==> src/rtl/control_unit.sv <==
// ---------------------------------------------------------------------------
// control_unit
//
// Multi-cycle instruction sequencer for the 16-bit CPU. It walks each
// instruction through fetch -> decode -> execute -> writeback and drives the
// datapath strobes for the PC, instruction register, ALU, register file,
// immediate bus driver and data memory. Memory accesses wait for a
// handshake, and a bus timeout turns a stalled access into a terminal fault.
//
// Every output is a register loaded from the decode of the next state and
// next latched fields. The strobes therefore change only on the clock edge
// that enters a state, and async reset clears them immediately.
//
// Parameters
//   MEM_TIMEOUT   cycles to wait for mem_ready_i in FETCH/MEM before faulting (1..255)
//
// Ports
//   clk_i           system clock, all state on the rising edge
//   rst_n_i         asynchronous active-low reset
//   instr_i[15:0]   instruction register output: [15:12] op, [11:10] rd, [9:8] rs, [7:0] imm
//   mem_ready_i     the current memory access completes this cycle
//   zero_flag_i     ALU zero flag (used by JZ)
//   carry_flag_i    ALU carry flag (used by JC)
//   mem_rd_o        memory read request (instruction fetch or LD)
//   mem_wr_o        memory write request (ST)
//   d_addr_o[7:0]   data memory address, the latched imm while in MEM, else 0
//   ir_ld_o         load the instruction register from the bus
//   pc_inc_o        increment PC
//   pc_ld_o         load PC from the bus (jump)
//   imm_oe_o        drive the zero-extended imm onto the bus
//   alu_en_o        ALU compute strobe
//   alu_op_o[2:0]   ALU operation: 0 ADD, 1 SUB, 2 AND, 3 OR, 4 XOR
//   alu_oe_o        drive the ALU result onto the bus
//   reg_sel_in_o    register file write select
//   reg_sel_out_o   register file read select
//   reg_we_o        register file write enable
//   reg_oe_o        register file output enable onto the data bus
//   illegal_o       one-cycle pulse for an undefined opcode
//   halted_o        sticky: HLT executed or bus fault
//   bus_err_o       sticky: memory timeout
//
// state   | meaning
// --------+-----------------------------------------------------------------
// IDLE    | one cycle after reset release
// FETCH   | instruction read; waits for mem_ready, counts toward timeout
// LOADIR  | load IR and increment PC
// DECODE  | latch op/rd/rs/imm from the IR
// EXEC    | ALU, LDI, jump and NOP/illegal work
// MEM     | LD/ST data access; waits for mem_ready, counts toward timeout
// WB      | register file write of the ALU result or the loaded data
// HALT    | HLT executed; terminal until reset
// FAULT   | memory timeout; terminal until reset
// ---------------------------------------------------------------------------
module control_unit #(
    parameter int unsigned MEM_TIMEOUT = 15
) (
    input  logic        clk_i,
    input  logic        rst_n_i,
    input  logic [15:0] instr_i,
    input  logic        mem_ready_i,
    input  logic        zero_flag_i,
    input  logic        carry_flag_i,
    output logic        mem_rd_o,
    output logic        mem_wr_o,
    output logic [7:0]  d_addr_o,
    output logic        ir_ld_o,
    output logic        pc_inc_o,
    output logic        pc_ld_o,
    output logic        imm_oe_o,
    output logic        alu_en_o,
    output logic [2:0]  alu_op_o,
    output logic        alu_oe_o,
    output logic [1:0]  reg_sel_in_o,
    output logic [1:0]  reg_sel_out_o,
    output logic        reg_we_o,
    output logic        reg_oe_o,
    output logic        illegal_o,
    output logic        halted_o,
    output logic        bus_err_o
);

    typedef enum logic [3:0] {
        ST_IDLE,
        ST_FETCH,
        ST_LOADIR,
        ST_DECODE,
        ST_EXEC,
        ST_MEM,
        ST_WB,
        ST_HALT,
        ST_FAULT
    } state_t;

    localparam logic [3:0] OP_LDI = 4'h6;
    localparam logic [3:0] OP_LD  = 4'h7;
    localparam logic [3:0] OP_ST  = 4'h8;
    localparam logic [3:0] OP_JMP = 4'h9;
    localparam logic [3:0] OP_JZ  = 4'hA;
    localparam logic [3:0] OP_JC  = 4'hB;
    localparam logic [3:0] OP_HLT = 4'hF;

    // The counter holds the number of wait cycles already spent in the
    // access, so the cycle that sees this value without ready is the
    // MEM_TIMEOUT-th one and is the last chance before faulting.
    localparam logic [7:0] TIMEOUT_LAST = 8'(MEM_TIMEOUT - 1);

    function automatic logic is_alu(input logic [3:0] op);
        return (op >= 4'h1) && (op <= 4'h5);
    endfunction

    state_t      state_q, state_d;
    logic [3:0]  op_q, op_d;
    logic [1:0]  rd_q, rd_d;
    logic [1:0]  rs_q, rs_d;
    logic [7:0]  imm_q, imm_d;
    logic [7:0]  cnt_q, cnt_d;

    logic        mem_rd_q, mem_rd_d;
    logic        mem_wr_q, mem_wr_d;
    logic [7:0]  d_addr_q, d_addr_d;
    logic        ir_ld_q, ir_ld_d;
    logic        pc_inc_q, pc_inc_d;
    logic        pc_ld_q, pc_ld_d;
    logic        imm_oe_q, imm_oe_d;
    logic        alu_en_q, alu_en_d;
    logic [2:0]  alu_op_q, alu_op_d;
    logic        alu_oe_q, alu_oe_d;
    logic [1:0]  reg_sel_in_q, reg_sel_in_d;
    logic [1:0]  reg_sel_out_q, reg_sel_out_d;
    logic        reg_we_q, reg_we_d;
    logic        reg_oe_q, reg_oe_d;
    logic        illegal_q, illegal_d;
    logic        halted_q, halted_d;
    logic        bus_err_q, bus_err_d;

    // Next state, latched fields and timeout counter.
    always_comb begin
        state_d = state_q;
        op_d    = op_q;
        rd_d    = rd_q;
        rs_d    = rs_q;
        imm_d   = imm_q;
        cnt_d   = cnt_q;

        case (state_q)
            ST_IDLE: begin
                state_d = ST_FETCH;
                cnt_d   = 8'd0;
            end
            ST_FETCH: begin
                if (mem_ready_i) begin
                    state_d = ST_LOADIR;
                end else if (cnt_q == TIMEOUT_LAST) begin
                    state_d = ST_FAULT;
                end else begin
                    cnt_d = cnt_q + 8'd1;
                end
            end
            ST_LOADIR: begin
                state_d = ST_DECODE;
            end
            ST_DECODE: begin
                op_d  = instr_i[15:12];
                rd_d  = instr_i[11:10];
                rs_d  = instr_i[9:8];
                imm_d = instr_i[7:0];
                if (instr_i[15:12] == OP_HLT) begin
                    state_d = ST_HALT;
                end else if ((instr_i[15:12] == OP_LD) || (instr_i[15:12] == OP_ST)) begin
                    state_d = ST_MEM;
                    cnt_d   = 8'd0;
                end else begin
                    state_d = ST_EXEC;
                end
            end
            ST_EXEC: begin
                if (is_alu(op_q)) begin
                    state_d = ST_WB;
                end else begin
                    state_d = ST_FETCH;
                    cnt_d   = 8'd0;
                end
            end
            ST_MEM: begin
                if (mem_ready_i) begin
                    if (op_q == OP_LD) begin
                        state_d = ST_WB;
                    end else begin
                        state_d = ST_FETCH;
                        cnt_d   = 8'd0;
                    end
                end else if (cnt_q == TIMEOUT_LAST) begin
                    state_d = ST_FAULT;
                end else begin
                    cnt_d = cnt_q + 8'd1;
                end
            end
            ST_WB: begin
                state_d = ST_FETCH;
                cnt_d   = 8'd0;
            end
            ST_HALT:  state_d = ST_HALT;
            ST_FAULT: state_d = ST_FAULT;
            default:  state_d = ST_IDLE;
        endcase
    end

    // Output decode of the state being entered. The jump condition for JZ/JC
    // is taken from the flags presented on the edge that enters EXEC.
    always_comb begin
        mem_rd_d      = 1'b0;
        mem_wr_d      = 1'b0;
        d_addr_d      = 8'd0;
        ir_ld_d       = 1'b0;
        pc_inc_d      = 1'b0;
        pc_ld_d       = 1'b0;
        imm_oe_d      = 1'b0;
        alu_en_d      = 1'b0;
        alu_op_d      = 3'd0;
        alu_oe_d      = 1'b0;
        reg_sel_in_d  = 2'd0;
        reg_sel_out_d = 2'd0;
        reg_we_d      = 1'b0;
        reg_oe_d      = 1'b0;
        illegal_d     = 1'b0;
        halted_d      = 1'b0;
        bus_err_d     = 1'b0;

        case (state_d)
            ST_FETCH: begin
                mem_rd_d = 1'b1;
            end
            ST_LOADIR: begin
                ir_ld_d  = 1'b1;
                pc_inc_d = 1'b1;
            end
            ST_EXEC: begin
                case (op_d)
                    4'h1, 4'h2, 4'h3, 4'h4, 4'h5: begin
                        alu_en_d      = 1'b1;
                        alu_op_d      = op_d[2:0] - 3'd1;
                        reg_sel_out_d = rs_d;
                        reg_oe_d      = 1'b1;
                    end
                    OP_LDI: begin
                        imm_oe_d     = 1'b1;
                        reg_sel_in_d = rd_d;
                        reg_we_d     = 1'b1;
                    end
                    OP_JMP: begin
                        imm_oe_d = 1'b1;
                        pc_ld_d  = 1'b1;
                    end
                    OP_JZ: begin
                        imm_oe_d = 1'b1;
                        pc_ld_d  = zero_flag_i;
                    end
                    OP_JC: begin
                        imm_oe_d = 1'b1;
                        pc_ld_d  = carry_flag_i;
                    end
                    4'hC, 4'hD, 4'hE: begin
                        illegal_d = 1'b1;
                    end
                    default: ;
                endcase
            end
            ST_MEM: begin
                d_addr_d = imm_d;
                if (op_d == OP_LD) begin
                    mem_rd_d = 1'b1;
                end else begin
                    mem_wr_d      = 1'b1;
                    reg_sel_out_d = rs_d;
                    reg_oe_d      = 1'b1;
                end
            end
            ST_WB: begin
                reg_sel_in_d = rd_d;
                reg_we_d     = 1'b1;
                alu_oe_d     = is_alu(op_d);
            end
            ST_HALT: begin
                halted_d = 1'b1;
            end
            ST_FAULT: begin
                halted_d  = 1'b1;
                bus_err_d = 1'b1;
            end
            default: ;
        endcase
    end

    always_ff @(posedge clk_i or negedge rst_n_i) begin
        if (!rst_n_i) begin
            state_q       <= ST_IDLE;
            op_q          <= 4'd0;
            rd_q          <= 2'd0;
            rs_q          <= 2'd0;
            imm_q         <= 8'd0;
            cnt_q         <= 8'd0;
            mem_rd_q      <= 1'b0;
            mem_wr_q      <= 1'b0;
            d_addr_q      <= 8'd0;
            ir_ld_q       <= 1'b0;
            pc_inc_q      <= 1'b0;
            pc_ld_q       <= 1'b0;
            imm_oe_q      <= 1'b0;
            alu_en_q      <= 1'b0;
            alu_op_q      <= 3'd0;
            alu_oe_q      <= 1'b0;
            reg_sel_in_q  <= 2'd0;
            reg_sel_out_q <= 2'd0;
            reg_we_q      <= 1'b0;
            reg_oe_q      <= 1'b0;
            illegal_q     <= 1'b0;
            halted_q      <= 1'b0;
            bus_err_q     <= 1'b0;
        end else begin
            state_q       <= state_d;
            op_q          <= op_d;
            rd_q          <= rd_d;
            rs_q          <= rs_d;
            imm_q         <= imm_d;
            cnt_q         <= cnt_d;
            mem_rd_q      <= mem_rd_d;
            mem_wr_q      <= mem_wr_d;
            d_addr_q      <= d_addr_d;
            ir_ld_q       <= ir_ld_d;
            pc_inc_q      <= pc_inc_d;
            pc_ld_q       <= pc_ld_d;
            imm_oe_q      <= imm_oe_d;
            alu_en_q      <= alu_en_d;
            alu_op_q      <= alu_op_d;
            alu_oe_q      <= alu_oe_d;
            reg_sel_in_q  <= reg_sel_in_d;
            reg_sel_out_q <= reg_sel_out_d;
            reg_we_q      <= reg_we_d;
            reg_oe_q      <= reg_oe_d;
            illegal_q     <= illegal_d;
            halted_q      <= halted_d;
            bus_err_q     <= bus_err_d;
        end
    end

    assign mem_rd_o      = mem_rd_q;
    assign mem_wr_o      = mem_wr_q;
    assign d_addr_o      = d_addr_q;
    assign ir_ld_o       = ir_ld_q;
    assign pc_inc_o      = pc_inc_q;
    assign pc_ld_o       = pc_ld_q;
    assign imm_oe_o      = imm_oe_q;
    assign alu_en_o      = alu_en_q;
    assign alu_op_o      = alu_op_q;
    assign alu_oe_o      = alu_oe_q;
    assign reg_sel_in_o  = reg_sel_in_q;
    assign reg_sel_out_o = reg_sel_out_q;
    assign reg_we_o      = reg_we_q;
    assign reg_oe_o      = reg_oe_q;
    assign illegal_o     = illegal_q;
    assign halted_o      = halted_q;
    assign bus_err_o     = bus_err_q;

endmodule

==> config.mk <==
export PLATFORM = ihp-sg13g2
export DESIGN_NAME = control_unit
export DESIGN_NICKNAME = d
export VERILOG_FILES = /design/src/rtl/control_unit.sv
export SDC_FILE = /design/constraint.sdc
export NUM_CORES = 1
export LEC_CHECK = 0
export BUFFER_PORTS_ARGS = -buffer_cell sg13g2_buf_2
export CORE_ASPECT_RATIO = 1.1
export CORE_MARGIN = 35
export CORE_UTILIZATION = 25
export DETAILED_ROUTE_END_ITERATION = 8
export PLACE_DENSITY_LB_ADDON = 0.12
export SLEW_MARGIN = 20
export SYNTH_ARGS = -nofsm -noshare
export SYNTH_HDL_FRONTEND = slang
export SYNTH_SLANG_ARGS = --single-unit
==> constraint.sdc <==
create_clock -name clk_i -period 1.9 [get_ports clk_i]
set_clock_uncertainty 0.15 [all_clocks]
set_input_delay 0.38 -clock clk_i [delete_from_list [all_inputs] [get_ports clk_i]]
set_output_delay 0.38 -clock clk_i [all_outputs]
set_load 0.01 [all_outputs]
==> results of run 1 <==
==> stage by stage <==
step | hold WS [ns] | instance area [µm²] | total power [mW] | util, %
after floorplan | 0.138 | 4480 | 3.14 | -
after global placement | 0.160 | 5000 | 3.64 | 28.9
after detailed placement | 0.161 | 5000 | 3.63 | 28.9
after CTS | 0.164 | 5150 | 4.07 | 29.7
after global routing | 0.153 | 5150 | 4.26 | 29.7
final | 0.172 | 5150 | 4.00 | 29.7
==> registers in the layout (all words and copies together), names as in the netlist, 3 cells and up <==
name	cells
imm_q	8
op_q	4
state_q	3
d_addr_o	8
cnt_q	8
alu_op_o	3
==> cells by family after synthesis <==
| logic type | synth area share (%) |
|---|---|
| AND/OR/NAND/NOR | 24.6 |
| buffers and inverters | 2.92 |
| flip-flops | 59.1 |
| multiplexers | 5.71 |
| AO/OA/AOI/OAI | 7.74 |
==> per-layer routing <==
metal,vias to the layer above,GRT usage (%)
Metal1,1003,-
Metal4,0,0
Metal5,-,0
Metal3,29,5.02
Metal2,873,8.18
==> synth_stat cells (all sizes together), types with 4 or more instances <==
| cell | count | area, µm² |
|---|---|---|
| nand2b | 8 | 72.6 |
| nor3 | 7 | 70.8 |
| nand3 | 13 | 118 |
| dfrbpq | 54 | 2650 |
| a221oi | 4 | 58.1 |
| buf | 8 | 85.3 |
| mux2 | 14 | 256 |
| and3 | 5 | 63.5 |
| nor4 | 4 | 76.2 |
| nor2 | 18 | 131 |
| and2 | 13 | 118 |
| inv | 8 | 45.4 |
| a21oi | 10 | 90.7 |
| nor2b | 14 | 134 |
| o21ai | 18 | 163 |
| nand2 | 10 | 76.2 |
| or2 | 5 | 47.2 |
| nand4 | 5 | 54.4 |
==> cell type report <==
type	count	area (µm²)
Fill cell	1178	12200
Sequential cell	54	2650
Multi-Input combinational cell	161	1700
Timing Repair Buffer	71	611
Clock buffer	9	131
Inverter	8	45.4
Clock inverter	2	10.9
==> path summary, 6_finish.rpt <==
kind	end	slack, ns	cells after the start
worst max register to register	pc_ld_o	0.21	7
min in group asynchronous	alu_op_o[2]	0.18	1
worst max-delay path	pc_ld_o	0.21	7
worst min register to register	imm_q[1]	0.17	1
max in group asynchronous	d_addr_o[4]	0.88	3
worst min-delay path	imm_q[1]	0.17	1
==> power by group <==
| group | switching, mW | internal (mW) |
|---|---|---|
| logic | 0.754 | 0.589 |
| registers | 0.122 | 2.11 |
| clock network | 0.251 | 0.178 |
| total | 1.13 | 2.87 |
==> worst max-delay path, stage by stage, from the launching register on <==
cell      delay [ns]
dfrbpq_1        0.23
buf_1           0.14
nand2b_1        0.10
nor4_2          0.18
or4_1           0.15
o21ai_1         0.18
or3_2           0.27
nor4_2          0.14
==> impl_metrics.env, run 1 <==
export IMPL_dp_cells=294
export IMPL_cts_setup_buffers=0
export IMPL_std_cell_rows=36
export IMPL_worstMarginPinSlew_ns=0.365
export IMPL_drc=0
export IMPL_grt_pass1_vias=2015
export IMPL_post_place_ws_ns=0.119
export IMPL_grt_usage_pct=3.22
export IMPL_drtPass1Iterations=4
export IMPL_drv_fanout=0
export IMPL_hp_start="imm_q[1]"
export IMPL_netlist_instances=231
export IMPL_final_cell_mix="54 x dfrbpq_1, 49 x buf_2, 21 x buf_1"
export IMPL_wl_metal4_um=98
export IMPL_drt_initial_drc_count=85
export IMPL_diodes=0
export IMPL_ys_types=36
export IMPL_cts_root_buf="buf_4"
export IMPL_initial_core_util_pct=25.9
export IMPL_cts_tree="done"
export IMPL_fin_crit_sh_pct=89.0
export IMPL_ys_seq_area_share_pct=59.1
export IMPL_peakVddDrop_uv=4520
export IMPL_antenna_found_initial=0
export IMPL_routed_wl_um=9900
export IMPL_ctsResizeCount=0
export IMPL_hold_violations=0
export IMPL_avgRoutedWirePerCell_um=32.5
export IMPL_grt_max_degree=9
export IMPL_ys_flop_type="dfrbpq_1"
export IMPL_num_vias=1905
export IMPL_ant_nets=0
export IMPL_p_per_area_nw_per_um2=778
export IMPL_cts_sinks=54
export IMPL_hold_class="flop to flop"
export IMPL_drive_gt1_share_pct=23.3
export IMPL_synth_seq_cells=54
export IMPL_finalSetupViolCount=0
export IMPL_clockBufferDepth=2
export IMPL_wl_metal2_um=5440
export IMPL_setup_ws_ns=0.209
export IMPL_routed_via_density=6.25
export IMPL_path_max_fanout=7
export IMPL_startpoint_type="flop"
export IMPL_syn_area_per_cell_um2=19.4
export IMPL_synth_area_um2=4480
export IMPL_die_area_um2=41600
export IMPL_cp_end_kind="flop"
export IMPL_grt_pass1_wl_um=14700
export IMPL_fin_tns_setup_ns=0
export IMPL_layout_commonest_cell="dfrbpq_1"
export IMPL_min_period_ns=1.69
export IMPL_status="finished, final reports clean"
export IMPL_die_x_um=198
export IMPL_portBuffers=48
export IMPL_maxCapViolCount=0
export IMPL_crit_arrival_ns=1.64
export IMPL_dr_wl_metal3_um=4360
export IMPL_crit_path_start="state_q[2]"
export IMPL_top_layer_used="Metal4"
export IMPL_num_nets_final=326
export IMPL_cts_made_buffers=9
export IMPL_insertion_delay_ns=0.24
export IMPL_r2r_start="state_q[2]"
export IMPL_worstSetupPathType="flop to flop"
export IMPL_stdcell_count=305
export IMPL_grt_setup_unrepaired="no"
export IMPL_overflow=0
export IMPL_die_h_um=210
export IMPL_num_tap_cells=0
export IMPL_syn_num_nets=252
export IMPL_detailed_place_hpwl_um=7710
export IMPL_fp_coreArea_um2=17300
export IMPL_io_pins=49
export IMPL_area_growth_pct=14.9
export IMPL_path_clk_slew_ns=0.06
export IMPL_gp_congestion=0.488
export IMPL_finalMaxSlewViolations=0
export IMPL_hold_buffers=0
export IMPL_max_slew_margin_rel_pct=85.5
export IMPL_htree_levels=3
export IMPL_power_leakage_nw=780
export IMPL_fmax_mhz=591
export IMPL_required_ns=1.85
export IMPL_yosys_warnings=1
Note: power is estimated with default switching activity, not from simulation.
==> inputs of run 2 (changes only) <==
--- a/config.mk
+++ b/config.mk
@@ -6,7 +6,7 @@
 export NUM_CORES = 1
 export LEC_CHECK = 0
 export BUFFER_PORTS_ARGS = -buffer_cell sg13g2_buf_2
-export CORE_ASPECT_RATIO = 1.1
+export CORE_ASPECT_RATIO = 1.75
 export CORE_MARGIN = 35
 export CORE_UTILIZATION = 25
 export DETAILED_ROUTE_END_ITERATION = 8
==> run 2 against run 1 <==
Core utilization rose by 0.42 points. Power rose by 6.4%. Sequential share of layout area fell by 1.3 points. Hold slack got worse by 0.0040 ns. Via count rose by 0.79%. Routed wire length rose by 4.1%. Combinational power rose by 4%. Largest power group unchanged.
==> impl_metrics.env, run 2 (synthesis results as in run 1) <==
export IMPL_final_cell_mix="54 x dfrbpq_1, 52 x buf_2, 27 x buf_1"
export IMPL_portBuffers=48
export IMPL_antenna_found_initial=0
export IMPL_drv_fanout=0
export IMPL_avgRoutedWirePerCell_um=32.9
export IMPL_wl_metal4_um=160
export IMPL_status="finished, final reports clean"
export IMPL_routed_wl_um=10300
export IMPL_max_slew_margin_rel_pct=90.0
export IMPL_grt_setup_unrepaired="no"
export IMPL_finalMaxSlewViolations=0
export IMPL_path_clk_slew_ns=0.03
export IMPL_crit_path_start="state_q[1]"
export IMPL_cp_end_kind="flop"
export IMPL_placed_area_um2=5020
export IMPL_routed_via_density=6.13
export IMPL_finalSetupViolCount=0
export IMPL_maxCapViolCount=0
export IMPL_startpoint_type="flop"
export IMPL_reg2regPathDepth=8
export IMPL_r2r_end="reg_sel_in_o[1]"
export IMPL_detailed_place_hpwl_um=8260
export IMPL_drt_initial_drc_count=78
export IMPL_r2r_setup_slack_ns=0.17
export IMPL_setup_ws_ns=0.173
export IMPL_fin_tns_setup_ns=0
export IMPL_grt_pass1_vias=2043
export IMPL_overflow=0
export IMPL_hold_class="flop to flop"
export IMPL_p_per_area_nw_per_um2=806
export IMPL_cts_root_buf="buf_8"
export IMPL_fin_crit_sh_pct=90.9
export IMPL_worstMarginPinSlew_ns=0.250
export IMPL_wl_metal2_um=6300
export IMPL_grt_pass1_wl_um=15200
export IMPL_switching_share_pct=27.5
export IMPL_die_area_um2=42300
export IMPL_path_max_fanout=4
export IMPL_drc=0
export IMPL_area_growth_pct=18.0
export IMPL_min_period_ns=1.73
export IMPL_p_sw_mw=1.17
export IMPL_cts_tree="done"
export IMPL_num_tap_cells=0
export IMPL_cts_made_buffers=9
export IMPL_diodes=0
export IMPL_cts_sinks=54
export IMPL_design_area_um2=5280
export IMPL_r2r_start="state_q[1]"
export IMPL_required_ns=1.81
export IMPL_fmax_mhz=579
export IMPL_post_place_ws_ns=0.0674
export IMPL_fp_coreArea_um2=17500
export IMPL_drtPass1Iterations=4
export IMPL_initial_core_util_pct=25.5
export IMPL_peakVddDrop_uv=7800
export IMPL_hold_violations=0
export IMPL_gp_congestion=0.498
export IMPL_die_h_um=247
export IMPL_drive_gt1_share_pct=23.3
export IMPL_dr_wl_metal3_um=3830
export IMPL_ctsResizeCount=0
export IMPL_worstSetupEndpoint="reg_sel_in_o[1]"
export IMPL_num_vias=1920
export IMPL_num_nets_final=334
export IMPL_comb_power_share_pct=32.6
export IMPL_die_x_um=171
export IMPL_std_cell_rows=46
export IMPL_io_pins=49
export IMPL_p_int_mw=3.09
export IMPL_clockBufferDepth=2
export IMPL_layout_commonest_cell="dfrbpq_1"
export IMPL_insertion_delay_ns=0.18
export IMPL_htree_levels=3
export IMPL_power_leakage_nw=781
export IMPL_power_frac_seq_pct=52.7
export IMPL_grt_max_degree=9
export IMPL_ant_nets=0
export IMPL_grt_usage_pct=3.39
export IMPL_crit_arrival_ns=1.64
export IMPL_worstSetupPathType="flop to flop"
export IMPL_pwr_share_clk_pct=14.7
## run 2: cell count changes in the layout (fill, tap and decap cells not counted)
cell | before | now
buf_8 | 0 | 9
buf_4 | 10 | 0
buf_1 | 21 | 27
buf_2 | 49 | 52
## run 2: worst min path at each step
stage,endpoint,slack (ns),startpoint,cells past startpoint
2_1_floorplan,cnt_q[6],0.14,cnt_q[6],2
3_3_place_gp,imm_q[6],0.16,imm_q[6],1
3_5_place_dp,imm_q[2],0.16,imm_q[2],1
4_1_cts,imm_q[2],0.17,imm_q[2],1
5_1_grt,imm_q[2],0.18,imm_q[2],1
6_report,imm_q[6],0.17,imm_q[6],1
## run 2: timing repair
item	4_1_cts	5_1_grt
setup endpoints to repair	0	10
setup buffers	0	6
hold buffers	0	0
## run 2: routing by layer
metal | share of wire, % | vias up | track usage [%]
Metal1 | - | 1014 | -
Metal2 | 61 | 868 | 9.40
Metal3 | 37 | 36 | 4.61
Metal4 | 1.6 | 2 | 0
Metal5 | 0.19 | - | 0
## run 2: power by group through the flow
stage               Combinational (mW)  Sequential, mW  Clock [mW]
floorplan                        0.875            2.27           0
global placement                  1.39            2.26           0
detailed placement                1.38            2.26           0
CTS                               1.39            2.25       0.648
global route                      1.57            2.27       0.695
finish                            1.39            2.24       0.624
## run 2: stage by stage
stage,util (%),instances,total power [mW],hold slack (ns)
5_1_grt,30.1,313,4.54,0.183
4_1_cts,29.9,307,4.28,0.171
2_1_floorplan,-,231,3.14,0.138
6_report,30.1,313,4.26,0.168
3_3_place_gp,28.6,296,3.66,0.160
3_5_place_dp,28.6,296,3.64,0.159
## run 2: cell type report
cell class                 instances  area [µm²]
clock inverter                     2        10.9
multi-input combinational        161        1700
fill                            1196       12200
timing repair buffer              79         668
sequential                        54        2650
clock buffer                       9         212
inverter                           8        45.4
## run 2: worst max-delay path, cell delays in order (launching register included)
cell and delay, ns:
dfrbpq_1 0.24, nor2b_2 0.17, nand3_1 0.18, a221oi_1 0.18
buf_2 0.12, nand3_1 0.12, a221oi_1 0.22, buf_1 0.14
and2_1 0.09
==> inputs of run 3 (changes only) <==
--- a/config.mk
+++ b/config.mk
@@ -5,8 +5,8 @@
 export SDC_FILE = /design/constraint.sdc
 export NUM_CORES = 1
 export LEC_CHECK = 0
-export BUFFER_PORTS_ARGS = -buffer_cell sg13g2_buf_2
-export CORE_ASPECT_RATIO = 1.75
+export BUFFER_PORTS_ARGS = -buffer_cell sg13g2_buf_4
+export CORE_ASPECT_RATIO = 0.8
 export CORE_MARGIN = 35
 export CORE_UTILIZATION = 25
 export DETAILED_ROUTE_END_ITERATION = 8
==> run 3 against run 2 <==
Clock power increased by 3%. Global-route usage down 0.26 points. Sequential power is essentially flat. Via count down 4.2%. Routed wire length is 7.3% lower. Worst setup slack got worse by 0.012 ns. Non-clock buffer count decreased by 6. Register-to-register slack about the same. Power rose by 0.75%.
==> impl_metrics.env, run 3 (synthesis results as in run 1) <==
export IMPL_status="finished, final reports clean"
export IMPL_power_frac_seq_pct=52.4
export IMPL_r2r_end="d_addr_o[1]"
export IMPL_max_slew_margin_rel_pct=85.9
export IMPL_routed_wl_um=9550
export IMPL_antenna_found_initial=0
export IMPL_diodes=0
export IMPL_hold_violations=0
export IMPL_grt_max_degree=9
export IMPL_register_area_um2=2650
export IMPL_comb_power_share_pct=32.7
export IMPL_cts_tree="done"
export IMPL_die_h_um=190
export IMPL_grt_usage_pct=3.13
export IMPL_num_nets_final=328
export IMPL_drive_gt1_share_pct=22.8
export IMPL_cp_top_family="simple AND/OR/NAND/NOR gates"
export IMPL_power_leakage_nw=746
export IMPL_die_area_um2=41700
export IMPL_grt_pass1_wl_um=14600
export IMPL_avgRoutedWirePerCell_um=31.1
export IMPL_switching_share_pct=26.7
export IMPL_hold_buffers=0
export IMPL_drc=0
export IMPL_finalSetupViolCount=0
export IMPL_multiInputGateArea_um2=1700
export IMPL_cts_made_buffers=9
export IMPL_ant_nets=0
export IMPL_io_pins=49
export IMPL_initial_core_util_pct=26.5
export IMPL_ctsResizeCount=0
export IMPL_cts_setup_buffers=0
export IMPL_r2r_setup_slack_ns=0.16
export IMPL_hold_end="imm_q[0]"
export IMPL_insertion_delay_ns=0.18
export IMPL_drv_fanout=0
export IMPL_p_total_mw=4.29
export IMPL_final_cell_mix="54 x dfrbpq_1, 48 x buf_4, 24 x buf_1"
export IMPL_gp_congestion=0.489
export IMPL_cpPeakStageDelay_ns=0.31
export IMPL_cp_cell_sequence="nor2b_1 -> and2_1 -> nand3_1 -> o21ai_1 -> nand3_1 -> buf_1 -> nor2b_1"
export IMPL_hold_class="flop to flop"
export IMPL_required_ns=1.79
export IMPL_portBuffers=48
export IMPL_std_cell_rows=30
export IMPL_drtPass1Iterations=4
export IMPL_area_growth_pct=22.7
export IMPL_cp_end_kind="flop"
export IMPL_wl_metal2_um=5220
export IMPL_drt_initial_drc_count=69
export IMPL_path_clk_slew_ns=0.03
export IMPL_startpoint_type="flop"
export IMPL_pwr_share_clk_pct=14.9
export IMPL_crit_arrival_ns=1.63
export IMPL_dr_wl_metal3_um=4300
export IMPL_layout_commonest_cell="dfrbpq_1"
export IMPL_routed_via_density=5.99
export IMPL_hp_start="imm_q[0]"
export IMPL_htree_levels=3
export IMPL_cts_sinks=54
export IMPL_p_per_area_nw_per_um2=781
export IMPL_reg2regPathDepth=7
export IMPL_finalMaxSlewViolations=0
export IMPL_die_x_um=220
export IMPL_n_fill_cell=1113
export IMPL_p_int_mw=3.14
export IMPL_p_sw_mw=1.15
export IMPL_path_buf_inv=1
export IMPL_min_period_ns=1.74
export IMPL_hold_depth=1
export IMPL_fin_crit_sh_pct=91.5
export IMPL_overflow=0
export IMPL_grt_pass1_vias=2014
export IMPL_num_vias=1840
export IMPL_fp_coreArea_um2=16900
export IMPL_wl_metal4_um=35
export IMPL_detailed_place_hpwl_um=7460
export IMPL_fmax_mhz=575
export IMPL_worstMarginPinSlew_ns=0.353
export IMPL_clockBufferDepth=2
export IMPL_cts_root_buf="buf_8"
export IMPL_worstSetupPathType="flop to flop"
export IMPL_path_max_fanout=8
export IMPL_cp_slowest_cell="o21ai_1"
export IMPL_maxCapViolCount=0
export IMPL_num_tap_cells=0
export IMPL_grt_setup_unrepaired="no"
export IMPL_fin_tns_setup_ns=0
export IMPL_design_area_um2=5500
export IMPL_r2r_start="state_q[0]"
export IMPL_placed_area_um2=5250
export IMPL_peakVddDrop_uv=4320
[run 3: cell types whose count changed in the layout (fill, tap and decap cells not counted)]
cell / previous run / this run
buf_1: 27 / 24
buf_2: 52 / 1
buf_4: 0 / 48
[run 3: power by group through the flow]
stage | Clock [mW] | Combinational [mW] | Sequential (mW)
CTS | 0.665 | 1.42 | 2.25
finish | 0.641 | 1.40 | 2.25
global route | 0.705 | 1.57 | 2.28
detailed placement | 0 | 1.41 | 2.27
floorplan | 0 | 0.875 | 2.27
global placement | 0 | 1.44 | 2.27
[run 3: routing by layer]
layer	global-route usage [%]	part of all wire [%]	vias to the layer above
Metal5	0	0	-
Metal4	0	0.37	0
Metal1	-	-	1004
Metal3	5.25	45	8
Metal2	7.47	55	828
[run 3: worst register-to-register path: cells and delay by family (launching register included)]
family | cells | stage delay, ns
compound gates | 1 | 0.31
buf+inv | 1 | 0.18
flops | 1 | 0.23
simple gates | 5 | 0.72
[run 3: layout make-up]
cell class,count,share of cell area (%)
multi-input cells,161,31.0
clock inverters,2,0.198
repair buffers,73,16.0
inverters,8,0.825
flip-flops and latches,54,48.1
clock buffers,9,3.86
[run 3: worst max path at each step]
stage | start | end | cells past startpoint
after floorplan | cnt_q[0] | pc_ld_o | 8
after global placement | mem_ready_i | d_addr_o[1] | 9
after detailed placement | mem_ready_i | d_addr_o[1] | 9
after CTS | cnt_q[5] | d_addr_o[1] | 8
after global routing | state_q[0] | d_addr_o[4] | 7
final | state_q[0] | d_addr_o[1] | 7
[run 3: stage by stage]
step                utilization, %  cells  setup WS (ns)  hold slack (ns)
finish                        32.5    307          0.161            0.167
global route                  32.5    307        0.00756            0.180
CTS                           32.3    304          0.128            0.171
detailed placement            31.0    293          0.109            0.157
global placement              31.0    293         0.0990            0.159
floorplan                        -    231          0.439            0.138
